## src/rtl/gate_unit_arbiter.sv

```systemverilog
// gate_unit_arbiter
//
// Round-robin arbiter and sequencer in front of one shared mux-built logic
// unit. Each transaction runs as IDLE (grant and capture), then EVAL
// (evaluate and register the result), then RESP (hold the result until the
// downstream handshake).
//
// Ports:
//   clk        single clock, rising edge
//   rst_n      asynchronous active-low reset
//   req_valid  [N_REQ]    per-requester request valid
//   req_op     [2*N_REQ]  opcode per requester, bits [2i+1:2i]
//                         (00 AND, 01 OR, 10 XOR, 11 NAND)
//   req_a      [N_REQ]    operand A per requester
//   req_b      [N_REQ]    operand B per requester
//   req_ready  [N_REQ]    one-hot grant, combinational, IDLE only
//   rsp_valid             result valid (registered)
//   rsp_id     [IDW]      index of the requester owning the result
//   rsp_z                 gate result
//   rsp_ready             downstream accepts the result
//   done_cnt   [8]        completed responses, wraps 255 -> 0
module gate_unit_arbiter #(
    parameter int N_REQ = 4,
    parameter int IDW   = 2
) (
    input  logic               clk,
    input  logic               rst_n,
    input  logic [N_REQ-1:0]   req_valid,
    input  logic [2*N_REQ-1:0] req_op,
    input  logic [N_REQ-1:0]   req_a,
    input  logic [N_REQ-1:0]   req_b,
    output logic [N_REQ-1:0]   req_ready,
    output logic               rsp_valid,
    output logic [IDW-1:0]     rsp_id,
    output logic               rsp_z,
    input  logic               rsp_ready,
    output logic [7:0]         done_cnt
);

    typedef enum logic [1:0] {
        IDLE = 2'd0,
        EVAL = 2'd1,
        RESP = 2'd2
    } state_t;

    localparam logic [IDW-1:0] LAST_IDX = IDW'(N_REQ - 1);

    state_t         state_q, state_d;
    logic [IDW-1:0] ptr_q, ptr_d;
    logic [IDW-1:0] id_q, id_d;
    logic [1:0]     op_q, op_d;
    logic           a_q, a_d;
    logic           b_q, b_d;
    logic           rsp_valid_q, rsp_valid_d;
    logic [IDW-1:0] rsp_id_q, rsp_id_d;
    logic           rsp_z_q, rsp_z_d;
    logic [7:0]     done_cnt_q, done_cnt_d;

    logic           grant_found;
    logic [IDW-1:0] grant_idx;
    logic [IDW-1:0] cand;
    logic           eval_z;
    logic [1:0]     op_arr [N_REQ];

    // Unpack the flat opcode bus so the captured opcode is a plain index.
    // The grant is derived only from state, ptr and req_valid.
    for (genvar gi = 0; gi < N_REQ; gi++) begin : g_req
        assign op_arr[gi]    = req_op[2*gi +: 2];
        assign req_ready[gi] = (state_q == IDLE) && grant_found &&
                               (grant_idx == IDW'(gi));
    end

    // Rotating priority search: start at ptr, walk upward with wrap, take
    // the first valid requester.
    always_comb begin
        grant_found = 1'b0;
        grant_idx   = '0;
        cand        = ptr_q;
        for (int k = 0; k < N_REQ; k++) begin
            if (!grant_found && req_valid[cand]) begin
                grant_found = 1'b1;
                grant_idx   = cand;
            end
            cand = (cand == LAST_IDX) ? '0 : cand + 1'b1;
        end
    end

    // Shared gate unit: every function is a 2:1 mux selected by B.
    always_comb begin
        eval_z = 1'b0;
        case (op_q)
            2'b00:   eval_z = b_q ? a_q  : 1'b0; // AND
            2'b01:   eval_z = b_q ? 1'b1 : a_q;  // OR
            2'b10:   eval_z = b_q ? ~a_q : a_q;  // XOR
            default: eval_z = b_q ? ~a_q : 1'b1; // NAND
        endcase
    end

    always_comb begin
        state_d     = state_q;
        ptr_d       = ptr_q;
        id_d        = id_q;
        op_d        = op_q;
        a_d         = a_q;
        b_d         = b_q;
        rsp_valid_d = rsp_valid_q;
        rsp_id_d    = rsp_id_q;
        rsp_z_d     = rsp_z_q;
        done_cnt_d  = done_cnt_q;
        case (state_q)
            IDLE: begin
                if (grant_found) begin
                    op_d    = op_arr[grant_idx];
                    a_d     = req_a[grant_idx];
                    b_d     = req_b[grant_idx];
                    id_d    = grant_idx;
                    state_d = EVAL;
                end
            end
            EVAL: begin
                rsp_z_d     = eval_z;
                rsp_id_d    = id_q;
                rsp_valid_d = 1'b1;
                state_d     = RESP;
            end
            RESP: begin
                if (rsp_ready) begin
                    rsp_valid_d = 1'b0;
                    // The requester just served drops to lowest priority.
                    ptr_d       = (id_q == LAST_IDX) ? '0 : id_q + 1'b1;
                    done_cnt_d  = done_cnt_q + 8'd1;
                    state_d     = IDLE;
                end
            end
            default: state_d = IDLE;
        endcase
    end

    always_ff @(posedge clk or negedge rst_n) begin
        if (!rst_n) begin
            state_q     <= IDLE;
            ptr_q       <= '0;
            id_q        <= '0;
            op_q        <= '0;
            a_q         <= 1'b0;
            b_q         <= 1'b0;
            rsp_valid_q <= 1'b0;
            rsp_id_q    <= '0;
            rsp_z_q     <= 1'b0;
            done_cnt_q  <= '0;
        end else begin
            state_q     <= state_d;
            ptr_q       <= ptr_d;
            id_q        <= id_d;
            op_q        <= op_d;
            a_q         <= a_d;
            b_q         <= b_d;
            rsp_valid_q <= rsp_valid_d;
            rsp_id_q    <= rsp_id_d;
            rsp_z_q     <= rsp_z_d;
            done_cnt_q  <= done_cnt_d;
        end
    end

    assign rsp_valid = rsp_valid_q;
    assign rsp_id    = rsp_id_q;
    assign rsp_z     = rsp_z_q;
    assign done_cnt  = done_cnt_q;

endmodule

```

## config.mk

```make
export PLATFORM = ihp-sg13g2
export DESIGN_NAME = gate_unit_arbiter
export DESIGN_NICKNAME = d
export VERILOG_FILES = /design/src/rtl/gate_unit_arbiter.sv
export SDC_FILE = /design/constraint.sdc
export NUM_CORES = 1
export LEC_CHECK = 0
export ABC_AREA = 1
export BUFFER_PORTS_ARGS = -buffer_cell sg13g2_buf_1
export CAP_MARGIN = 20
export CORE_UTILIZATION = 45
export CTS_CLUSTER_DIAMETER = 30
export DETAILED_ROUTE_END_ITERATION = 8
export GPL_ROUTABILITY_DRIVEN = 0
export HOLD_SLACK_MARGIN = 0.1
export PLACE_DENSITY = 0.72
export SLEW_MARGIN = 40
export SYNTH_ARGS = -nofsm -noshare
export SYNTH_HDL_FRONTEND = slang
export SYNTH_SLANG_ARGS = --single-unit
```

## constraint.sdc

```tcl
create_clock -name clk -period 1.7 [get_ports clk]
set_input_delay 0.17 -clock clk [delete_from_list [all_inputs] [get_ports clk]]
set_output_delay 0.17 -clock clk [all_outputs]
set_load 0.005 [all_outputs]
```

## ihp-sg13g2_excerpts/config.mk

```make
# From ihp-sg13g2/config.mk (excerpt)
# A value set with ?= is a default, which the design's own settings replace.
export DONT_USE_CELLS += \
sg13g2_lgcp_1 \
sg13g2_sighold \
sg13g2_slgcp_1 \
sg13g2_dfrbp_2
export IO_PLACER_V ?= Metal2
export IO_PLACER_H ?= Metal3
export CORE_MARGIN ?= 17.5
export PLACE_DENSITY ?= 0.65
export MIN_ROUTING_LAYER    ?= Metal2
export MAX_ROUTING_LAYER    ?= Metal5
```

## ihp-sg13g2_excerpts/tech.lef

```lef
# From ihp-sg13g2/lef/sg13g2_tech.lef (excerpt)
LAYER Metal1
  TYPE ROUTING ;
  DIRECTION HORIZONTAL ;
  PITCH 0.42 ;
  WIDTH 0.16 ;
END Metal1
LAYER Metal2
  TYPE ROUTING ;
  DIRECTION VERTICAL ;
  PITCH 0.48 ;
  WIDTH 0.20 ;
END Metal2
LAYER Metal3
  TYPE ROUTING ;
  DIRECTION HORIZONTAL ;
  PITCH 0.42 ;
  WIDTH 0.20 ;
END Metal3
LAYER Metal4
  TYPE ROUTING ;
  DIRECTION VERTICAL ;
  PITCH 0.48 ;
  WIDTH 0.20 ;
END Metal4
LAYER Metal5
  TYPE ROUTING ;
  DIRECTION HORIZONTAL ;
  PITCH 0.42 ;
  WIDTH 0.20 ;
END Metal5
# From ihp-sg13g2/lef/sg13g2_stdcell.lef (excerpt)
SITE CoreSite
  CLASS CORE ;
  SIZE 0.48 BY 3.78 ;
END CoreSite
```

## ihp-sg13g2_excerpts/setRC.tcl

```tcl
# From ihp-sg13g2/setRC.tcl (excerpt)
# Resistance in kohm and capacitance in pF, per um of wire. Final timing uses extracted values instead.
set_layer_rc -layer Metal2 -resistance 2.53519E-03 -capacitance 1.69121E-04
set_layer_rc -layer Metal3 -resistance 1.54329E-03 -capacitance 1.82832E-04
set_layer_rc -layer Metal4 -resistance 6.31424E-04 -capacitance 1.66454E-04
set_layer_rc -layer Metal5 -resistance 6.84051E-04 -capacitance 8.57431E-05
set_wire_rc -signal -resistance 2.07259E-03 -capacitance 1.73072E-04
set_wire_rc -clock -resistance 2.48603E-03 -capacitance 1.44812E-04
```

## ihp-sg13g2_excerpts/cells.lib

```liberty
/* Excerpt of the cell library that the flow read, with its values unchanged. It holds, for a
   selection of cell families, the type with the most total area after synthesis. Some cells of the
   worst setup path after synthesis are included. Delay tables are given for some arcs of that path.
   Everything else is left out. */
/* ihp-sg13g2/lib/sg13g2_stdcell_typ_1p20V_25C.lib */
library (sg13g2_stdcell_typ_1p20V_25C) {
  delay_model : table_lookup;
  capacitive_load_unit (1,pf);
  leakage_power_unit : "1pW";
  time_unit : "1ns";
  voltage_unit : "1V";
  nom_temperature : 25;
  nom_voltage : 1.2;
  operating_conditions (sg13g2_stdcell_typ_1p20V_25C) {
    process : 1;
    temperature : 25;
    voltage : 1.2;
  }
  lu_table_template (TIMING_DELAY_7x7ds1) {
    variable_1 : input_net_transition;
    variable_2 : total_output_net_capacitance;
  }
  cell (sg13g2_a21oi_1) {
    area : 9.072;
    pin (Y) {
      direction : "output";
      function : "!((A1*A2)+B1)";
      timing () {
        related_pin : "A1";
        timing_sense : negative_unate;
        timing_type : combinational;
        cell_rise (TIMING_DELAY_7x7ds1) {
          index_1 ("0.0186, 0.0966, 0.174, 0.3294, 0.6408, 1.263, 2.5074");
          index_2 ("0.001, 0.0234, 0.039, 0.0648, 0.108, 0.18, 0.3");
          values ( \
            "0.0469102, 0.178703, 0.268736, 0.417645, 0.666346, 1.08112, 1.77306", \
            "0.0726478, 0.211162, 0.301619, 0.450773, 0.700058, 1.11469, 1.80719", \
            "0.0867366, 0.238452, 0.33006, 0.479457, 0.728737, 1.14493, 1.8359", \
            "0.104241, 0.286579, 0.384197, 0.536899, 0.787412, 1.20277, 1.8944", \
            "0.123357, 0.362764, 0.476565, 0.644055, 0.90416, 1.32262, 2.015", \
            "0.142695, 0.469674, 0.613915, 0.814119, 1.10644, 1.5496, 2.25152", \
            "0.167298, 0.610371, 0.806202, 1.06678, 1.42268, 1.93598, 2.69387" \
          );
        }
      }
    }
    pin (A1) {
      direction : "input";
      capacitance : 0.00301392;
    }
    pin (A2) {
      direction : "input";
      capacitance : 0.00304949;
    }
    pin (B1) {
      direction : "input";
      capacitance : 0.00287829;
    }
  }
  cell (sg13g2_buf_8) {
    area : 23.5872;
    pin (X) {
      direction : "output";
      function : "A";
      timing () {
        related_pin : "A";
        timing_sense : positive_unate;
        timing_type : combinational;
        cell_rise (TIMING_DELAY_7x7ds1) {
          index_1 ("0.0186, 0.0966, 0.174, 0.3294, 0.6408, 1.263, 2.5074");
          index_2 ("0.001, 0.1872, 0.312, 0.5184, 0.864, 1.44, 2.4");
          values ( \
            "0.0558704, 0.128711, 0.172578, 0.244419, 0.365035, 0.565099, 0.898737", \
            "0.0936785, 0.167695, 0.211413, 0.283443, 0.403843, 0.604508, 0.938082", \
            "0.118276, 0.194256, 0.23788, 0.309986, 0.430223, 0.630608, 0.964049", \
            "0.153844, 0.234287, 0.277558, 0.348997, 0.468887, 0.668695, 1.00243", \
            "0.202884, 0.292883, 0.335451, 0.406911, 0.526009, 0.725633, 1.05896", \
            "0.269509, 0.377137, 0.419155, 0.489546, 0.608051, 0.806617, 1.13888", \
            "0.359444, 0.487487, 0.536873, 0.606497, 0.725066, 0.923544, 1.25452" \
          );
        }
      }
    }
    pin (A) {
      direction : "input";
      capacitance : 0.00856578;
    }
  }
  cell (sg13g2_dfrbpq_1) {
    area : 48.9888;
    cell_leakage_power : 510.516;
    pin (Q) {
      direction : "output";
      function : "IQ";
    }
    pin (CLK) {
      direction : "input";
      capacitance : 0.00276968;
    }
    pin (D) {
      direction : "input";
      capacitance : 0.00141962;
    }
    pin (RESET_B) {
      direction : "input";
      capacitance : 0.00508666;
    }
    ff (IQ,IQN) {
      clear : "RESET_B'";
      clocked_on : "CLK";
      next_state : "D";
    }
  }
  cell (sg13g2_nand2_1) {
    area : 7.2576;
    cell_leakage_power : 81.2456;
    pin (Y) {
      direction : "output";
      function : "!(A*B)";
    }
    pin (A) {
      direction : "input";
      capacitance : 0.00288593;
    }
    pin (B) {
      direction : "input";
      capacitance : 0.00297812;
    }
  }
  cell (sg13g2_nor2_1) {
    area : 7.2576;
    cell_leakage_power : 82.9235;
    pin (Y) {
      direction : "output";
      function : "!(A+B)";
    }
    pin (A) {
      direction : "input";
      capacitance : 0.00304068;
    }
    pin (B) {
      direction : "input";
      capacitance : 0.00291906;
    }
  }
  cell (sg13g2_nor2_2) {
    area : 10.8864;
    pin (Y) {
      direction : "output";
      function : "!(A+B)";
      timing () {
        related_pin : "A";
        timing_sense : negative_unate;
        timing_type : combinational;
        cell_fall (TIMING_DELAY_7x7ds1) {
          index_1 ("0.0186, 0.0966, 0.174, 0.3294, 0.6408, 1.263, 2.5074");
          index_2 ("0.001, 0.0234, 0.039, 0.0648, 0.108, 0.18, 0.3");
          values ( \
            "0.0236448, 0.0508169, 0.0683908, 0.097183, 0.145152, 0.224997, 0.357875", \
            "0.0488899, 0.091966, 0.11369, 0.145627, 0.195128, 0.275196, 0.407952", \
            "0.0630889, 0.119788, 0.147083, 0.184969, 0.24015, 0.323685, 0.457255", \
            "0.0821447, 0.160538, 0.196736, 0.246165, 0.313683, 0.409898, 0.552432", \
            "0.107761, 0.21851, 0.269656, 0.336558, 0.427792, 0.549322, 0.718819", \
            "0.140389, 0.295625, 0.369342, 0.466302, 0.592059, 0.759088, 0.979223", \
            "0.180284, 0.392225, 0.497334, 0.637543, 0.821696, 1.05597, 1.36156" \
          );
        }
      }
    }
    pin (A) {
      direction : "input";
      capacitance : 0.00580332;
    }
    pin (B) {
      direction : "input";
      capacitance : 0.00560432;
    }
  }
}
```

Yosys cells after proc, flatten, opt, wreduce, memory -nomap -nowiden
Cells that the tools add are included.

Register bits: 22. Input bits: 23. Output and inout port bits: 16. Logic and storage cells: 92.

$add $sub $neg: 5. Magnitude comparators: 6. Equal/unequal tests: 13. Multiplexer cells: 37. Bitwise logic cells: 2. Reductions and logical operators: 19.

Operators with widths (count): $mux 2 (12); $eq 2x2->1 const B (8); $lt 2x3->1 const B (5); $mux 1 (15); $bmux 1 s2 (6); $add 2x1->2 const B (4); $add 8x1->8 const B (1); $logic_and 1x1->1 (8); $reduce_and 2->1 (4); $eq 2x1->1 const B (3); $logic_not 2->1 (3); $pmux 2 s3 (1); $bmux 2 s2 (1); $ne 2x2->1 const B (2); $ge 3x3->1 const B (1); $logic_not 1->1 (3); $not 2->3 (1); $pmux 1 s3 (1); $pmux 1 s2 (1); $reduce_bool 2->1 (1); $not 1->1 (1).

Longest topological paths before layout
Depth after elaboration: 16. Mapped depth: 15. Gate-level depth less buffers: 14.

Worst setup path before layout
OpenSTA, ideal clock, no wires.

Path type: register to register. Start point: reg ptr_q[0]. End point: reg op_q[1]. Setup time: 0.119 ns. Arrival: 1.071 ns. Data required time: 1.581 ns. Path slack: 0.510 ns. Cell stages (with the launch flop): 12. Path buffers: 2. Clock period less this slack: 1.190 ns. Path through: dfrbpq_1 buf_8 xnor2_1 nor2_2 nor2_2 nand3_1 nand3_1 buf_4 nor2_1 a21oi_1 nor2b_1 nor2_1.

Longest elaborated chain between the ends: 16. Elaborated cells between the ends (all ways): 36. Those cells by class: 3 x add/sub; 3 x eq/ne; 22 x mux; 1 x bitwise; 7 x reduce/logical.

Ends and longest elaborated chain: start: declaration (line 49) `logic [IDW-1:0] ptr_q, ptr_d;`; start signal: assignment (line 153) `ptr_q <= ptr_d;`; branches (longest 16 deep; another with $add 2x1->2); end signal: assignment (line 155) `op_q <= op_d;`; end: declaration (line 51) `logic [1:0] op_q, op_d;`.

Parallel ways; which one is timed is not known. The select of a mux whose other input is x is not followed. A chain may end at the register's enable or synchronous reset.

Final worst setup path
Start point: reg ptr_q[0]. End point: out req_ready[3].

Longest elaborated chain between the ends: 14. Elaborated cells between the ends (all ways): 34. Those cells by class: 3 x add/sub; 4 x eq/ne; 19 x mux; 8 x reduce/logical.

Ends and longest elaborated chain: branches (longest 13 deep; another with $add 2x1->2); $logic_and 1x1->1 * (line 69) `assign req_ready[gi] = (state_q == IDLE) && grant_found &&`; end: declaration (line 32) `output logic [N_REQ-1:0] req_ready,`.

Every way passes the cells marked *. The select of a mux whose other input is x is not followed.

Use of the excerpt's cells after synthesis
Instances and area: dfrbpq_1 (count 22, area of all instances 1077.8 um^2); nand2_1 (count 59, area of all instances 428.2 um^2); nor2_1 (count 19, area of all instances 137.9 um^2); buf_8 (count 3, area of all instances 70.8 um^2); a21oi_1 (count 7, area of all instances 63.5 um^2); nor2_2 (count 4, area of all instances 43.5 um^2); types not in the excerpt (17) (count 76, area of all instances 749.3 um^2); all cells (count 190, area of all instances 2571.0 um^2).

Cell delays on the worst setup path before layout
OpenSTA, ideal clock, no wires.

Path type: register to register. Launch clock arrival: 0.0000 ns.

Arcs: dfrbpq_1 (pins CLK to Q, edge in and out rise to rise, input slew 0.0000 ns, load capacitance 0.0232 pF, cell delay 0.2120 ns, arrival at the output 0.2120 ns); buf_8 (pins A to X, edge in and out rise to rise, input slew 0.1025 ns, load capacitance 0.0359 pF, cell delay 0.1094 ns, arrival at the output 0.3214 ns); xnor2_1 (pins A to Y, edge in and out rise to rise, input slew 0.0348 ns, load capacitance 0.0118 pF, cell delay 0.1242 ns, arrival at the output 0.4456 ns); nor2_2 (pins A to Y, edge in and out rise to fall, input slew 0.1343 ns, load capacitance 0.0089 pF, cell delay 0.0733 ns, arrival at the output 0.5189 ns); nor2_2 (pins A to Y, edge in and out fall to rise, input slew 0.0468 ns, load capacitance 0.0088 pF, cell delay 0.0719 ns, arrival at the output 0.5908 ns); nand3_1 (pins A to Y, edge in and out rise to fall, input slew 0.0572 ns, load capacitance 0.0055 pF, cell delay 0.0849 ns, arrival at the output 0.6758 ns); nand3_1 (pins A to Y, edge in and out fall to rise, input slew 0.0753 ns, load capacitance 0.0039 pF, cell delay 0.0528 ns, arrival at the output 0.7285 ns); buf_4 (pins A to X, edge in and out rise to rise, input slew 0.0508 ns, load capacitance 0.0242 pF, cell delay 0.1072 ns, arrival at the output 0.8357 ns); nor2_1 (pins A to Y, edge in and out rise to fall, input slew 0.0423 ns, load capacitance 0.0059 pF, cell delay 0.0457 ns, arrival at the output 0.8814 ns); a21oi_1 (pins A1 to Y, edge in and out fall to rise, input slew 0.0334 ns, load capacitance 0.0023 pF, cell delay 0.0595 ns, arrival at the output 0.9410 ns); nor2b_1 (pins B_N to Y, edge in and out rise to rise, input slew 0.0542 ns, load capacitance 0.0030 pF, cell delay 0.0989 ns, arrival at the output 1.0398 ns); nor2_1 (pins B to Y, edge in and out rise to fall, input slew 0.0500 ns, load capacitance 0.0014 pF, cell delay 0.0317 ns, arrival at the output 1.0715 ns).

Arrival: 1.0715 ns. Data required time: 1.5814 ns. Path slack: 0.5099 ns.

==> reports/metrics.cfg <==
[finish]
final_area_mm2 = 0.00297
layout_common_cells = 58 x nand2_1, 53 x buf_1, 21 x dfrbpq_1, 19 x nor2_1, 16 x inv_1
diodes = 0
area_growth_pct = 15.7
fin_nets = 270
drive_gt1_share_pct = 10.9
final_common_cell = nand2_1

[sta]
finalSetupViolations = 0
hold_viol = 0
rsz0062_at_grt = no
fin_setup_tns_ns = 0
slew-limit-headroom_pct = 90.9
drv_slew = 0
fin_skew_ns = 0.00301
max_freq_mhz = 654
tightest_slew_ns = 0.228
fin_crit_ns = 1.53
timing.hold.ws_ns = 0.135
period_share_pct = 89.9
fin_ws_ns = 0.172
fanout_violations = 0

[setup_path]
criticalPathCategory = register to primary output
startpoint_type = register
cp.required_ns = 1.53
worstPathMaxFanout = 8
cp-end-kind = primary output
arrival_ns = 1.36

[placed_design]
io_buffer_count = 38
hpwl_mm = 3.84
preCtsSetupSlack_ns = 0.138
place_area_mm2 = 0.00282

[die]
num_io_pins = 39
die_y_um = 111
taps = 0
start_util_pct = 47.8
dieWidth_um = 111
rows = 19
die-area_mm2 = 0.0122
core_area_mm2 = 0.00538

[grt]
grt_max_degree = 9
grt_use_metal2_pct = 14.3
grt_pass1_wl_mm = 7.55
antenna_found_initial = 0
grt.overflow.total = 0
grt_util_metal4_pct = 0
gr-usage-metal3_pct = 8.19
grt_pass1_vias = 1325
busiest_layer = Metal2
grt_usage_pct = 5.42

[power_and_ir_drop]
pwr_density_cell_mw_per_mm2 = 876
p_int_mw = 1.65
total_leakage_power_nw = 159
p_sw_share_pct = 36.8
p_seq_share_pct = 42.6
p_clk_share_pct = 8.5
p_switching_mw = 0.958
vdd_drop_max_mv = 8.93
combinationalPowerShare_pct = 48.8

[synth]
ys_seq_elements = 22
yosysUniqueCellTypes = 23
avgSynthCellArea_um2 = 13.5
yosys_warnings = 1
synthCells = 190
yosysSeqAreaShare_pct = 41.9
synth_nets = 213
syn-cell-area_mm2 = 0.00257

[clock_network]
cts.sinks = 22
numCtsBuffers = 5
clkTransAtPathRegs_ns = 0.04
cts_tree = done
clk_path_buf_depth = 2
cts_root_buf = buf_4
clk_latency_ns = 0.19
holdBufCountCts = 0
cts_max_level = 2

[route]
drcViolationCount = 0
wl_per_cell_um = 18.5
drtAntennaViolNets = 0
routed_wirelength_mm = 4.58
dr.pass1.iters = 4
via_count = 1283
drt_iter0_drc = 35
via_per_inst = 5.19

[hold_path]
min_path_type = input port to register

[run]
maxCapViolCount = 0

[status]
run_status = finished clean

## critical path, cell delays in order, from the launching register on
cell and delay (ns):
dfrbpq_2 0.22, buf_2 0.14, xnor2_1 0.17, nand2_1 0.09, nand2_2 0.06, nor2_1 0.04, nor2_1 0.11, inv_1 0.06
nand2_2 0.08, buf_1 0.10, nor2_1 0.04, buf_1 0.08
## per-stage QoR
| stage | total power, mW | utilization (%) | cells |
|---|---|---|---|
| after detailed placement | 2.33 | 52.4 | 232 |
| final | 2.61 | 55.3 | 247 |
| after global placement | 2.31 | 52.4 | 232 |
| after global routing | 2.83 | 55.3 | 247 |
| after floorplan | 2.11 | - | 190 |
| after CTS | 2.56 | 54.1 | 240 |
## cell type report
class | instances | area (um^2)
Timing Repair Buffer | 55 | 403
Clock inverter | 2 | 10.9
Clock buffer | 5 | 72.6
Inverter | 17 | 102
Sequential cell | 22 | 1080
Fill cell | 320 | 2400
Multi-Input combinational cell | 146 | 1310
## power groups by stage
| stage | sequential, mW | combinational (mW) | clock (mW) |
|---|---|---|---|
| 2_1_floorplan | 1.10 | 1.01 | 0 |
| 3_3_place_gp | 1.11 | 1.19 | 0 |
| 3_5_place_dp | 1.12 | 1.21 | 0 |
| 4_1_cts | 1.11 | 1.22 | 0.227 |
| 5_1_grt | 1.14 | 1.44 | 0.248 |
| 6_report | 1.11 | 1.27 | 0.222 |
## Yosys cell counts
library cell | number | share of area (%)
inv_4 | 1 | 0.42
nor2b_1 | 5 | 1.8
nor3_2 | 3 | 1.9
dfrbpq_1 | 22 | 42
buf_8 | 3 | 2.8
nor2b_2 | 4 | 2.0
and3_1 | 1 | 0.49
buf_4 | 1 | 0.56
nand4_1 | 1 | 0.42
nand2b_1 | 3 | 1.1
nand2_1 | 59 | 17
o21ai_1 | 8 | 2.8
xor2_1 | 6 | 3.4
nor2_1 | 19 | 5.4
nor2_2 | 4 | 1.7
inv_1 | 14 | 3.0
xnor2_1 | 5 | 2.8
buf_2 | 1 | 0.35
inv_2 | 2 | 0.56
nand2_2 | 3 | 1.3
a21oi_1 | 7 | 2.5
nand3_1 | 14 | 4.9
nor3_1 | 4 | 1.4
## flip-flops by register name, indices dropped and copies added (netlist names)
| register | flops |
|---|---|
| b_q | 1 |
| ptr_q | 2 |
| rsp_valid | 1 |
| op_q | 2 |
| a_q | 1 |
| rsp_id | 2 |
| state_q | 2 |
| done_cnt | 8 |
| id_q | 2 |
| rsp_z | 1 |
## repair_timing
item                                    in CTS  in global routing
endpoints found under the setup margin       4                  6
setup buffers                                1                  7
resized for setup                            0                  5
pin swaps                                    1                  1
## path summary, 6_finish.rpt
| path | from | endpoint | slack (ns) | depth (start not counted) |
|---|---|---|---|---|
| setup / recovery | ptr_q[0] | req_ready[3] | 0.17 | 11 |
| hold / removal | rsp_ready | state_q[1] | 0.13 | 2 |
| setup reg to reg | ptr_q[0] | op_q[1] | 0.22 | 10 |
| hold reg to reg | done_cnt[7] | done_cnt[7] | 0.28 | 1 |
| max in group asynchronous | rst_n | ptr_q[1] | 1.13 | 2 |
| min in group asynchronous | rst_n | done_cnt[7] | 0.27 | 1 |
## cell families (layout without fill, tap and decap cells)
| family | count (synthesis) | in the layout | synth area share, % |
|---|---|---|---|
| simple gates | 120 | 120 | 39.0 |
| flops | 22 | 22 | 41.9 |
| buf+inv | 22 | 79 | 7.62 |
| compound gates | 15 | 15 | 5.29 |
| xor+xnor | 11 | 11 | 6.21 |
## metal layers
layer | wire length (um) | vias up
Metal1 | - | 732
Metal2 | 2650 | 543
Metal3 | 1910 | 8
Metal4 | 21 | 0
Metal5 | 0 | -
Power figures use the tool's default switching activity.
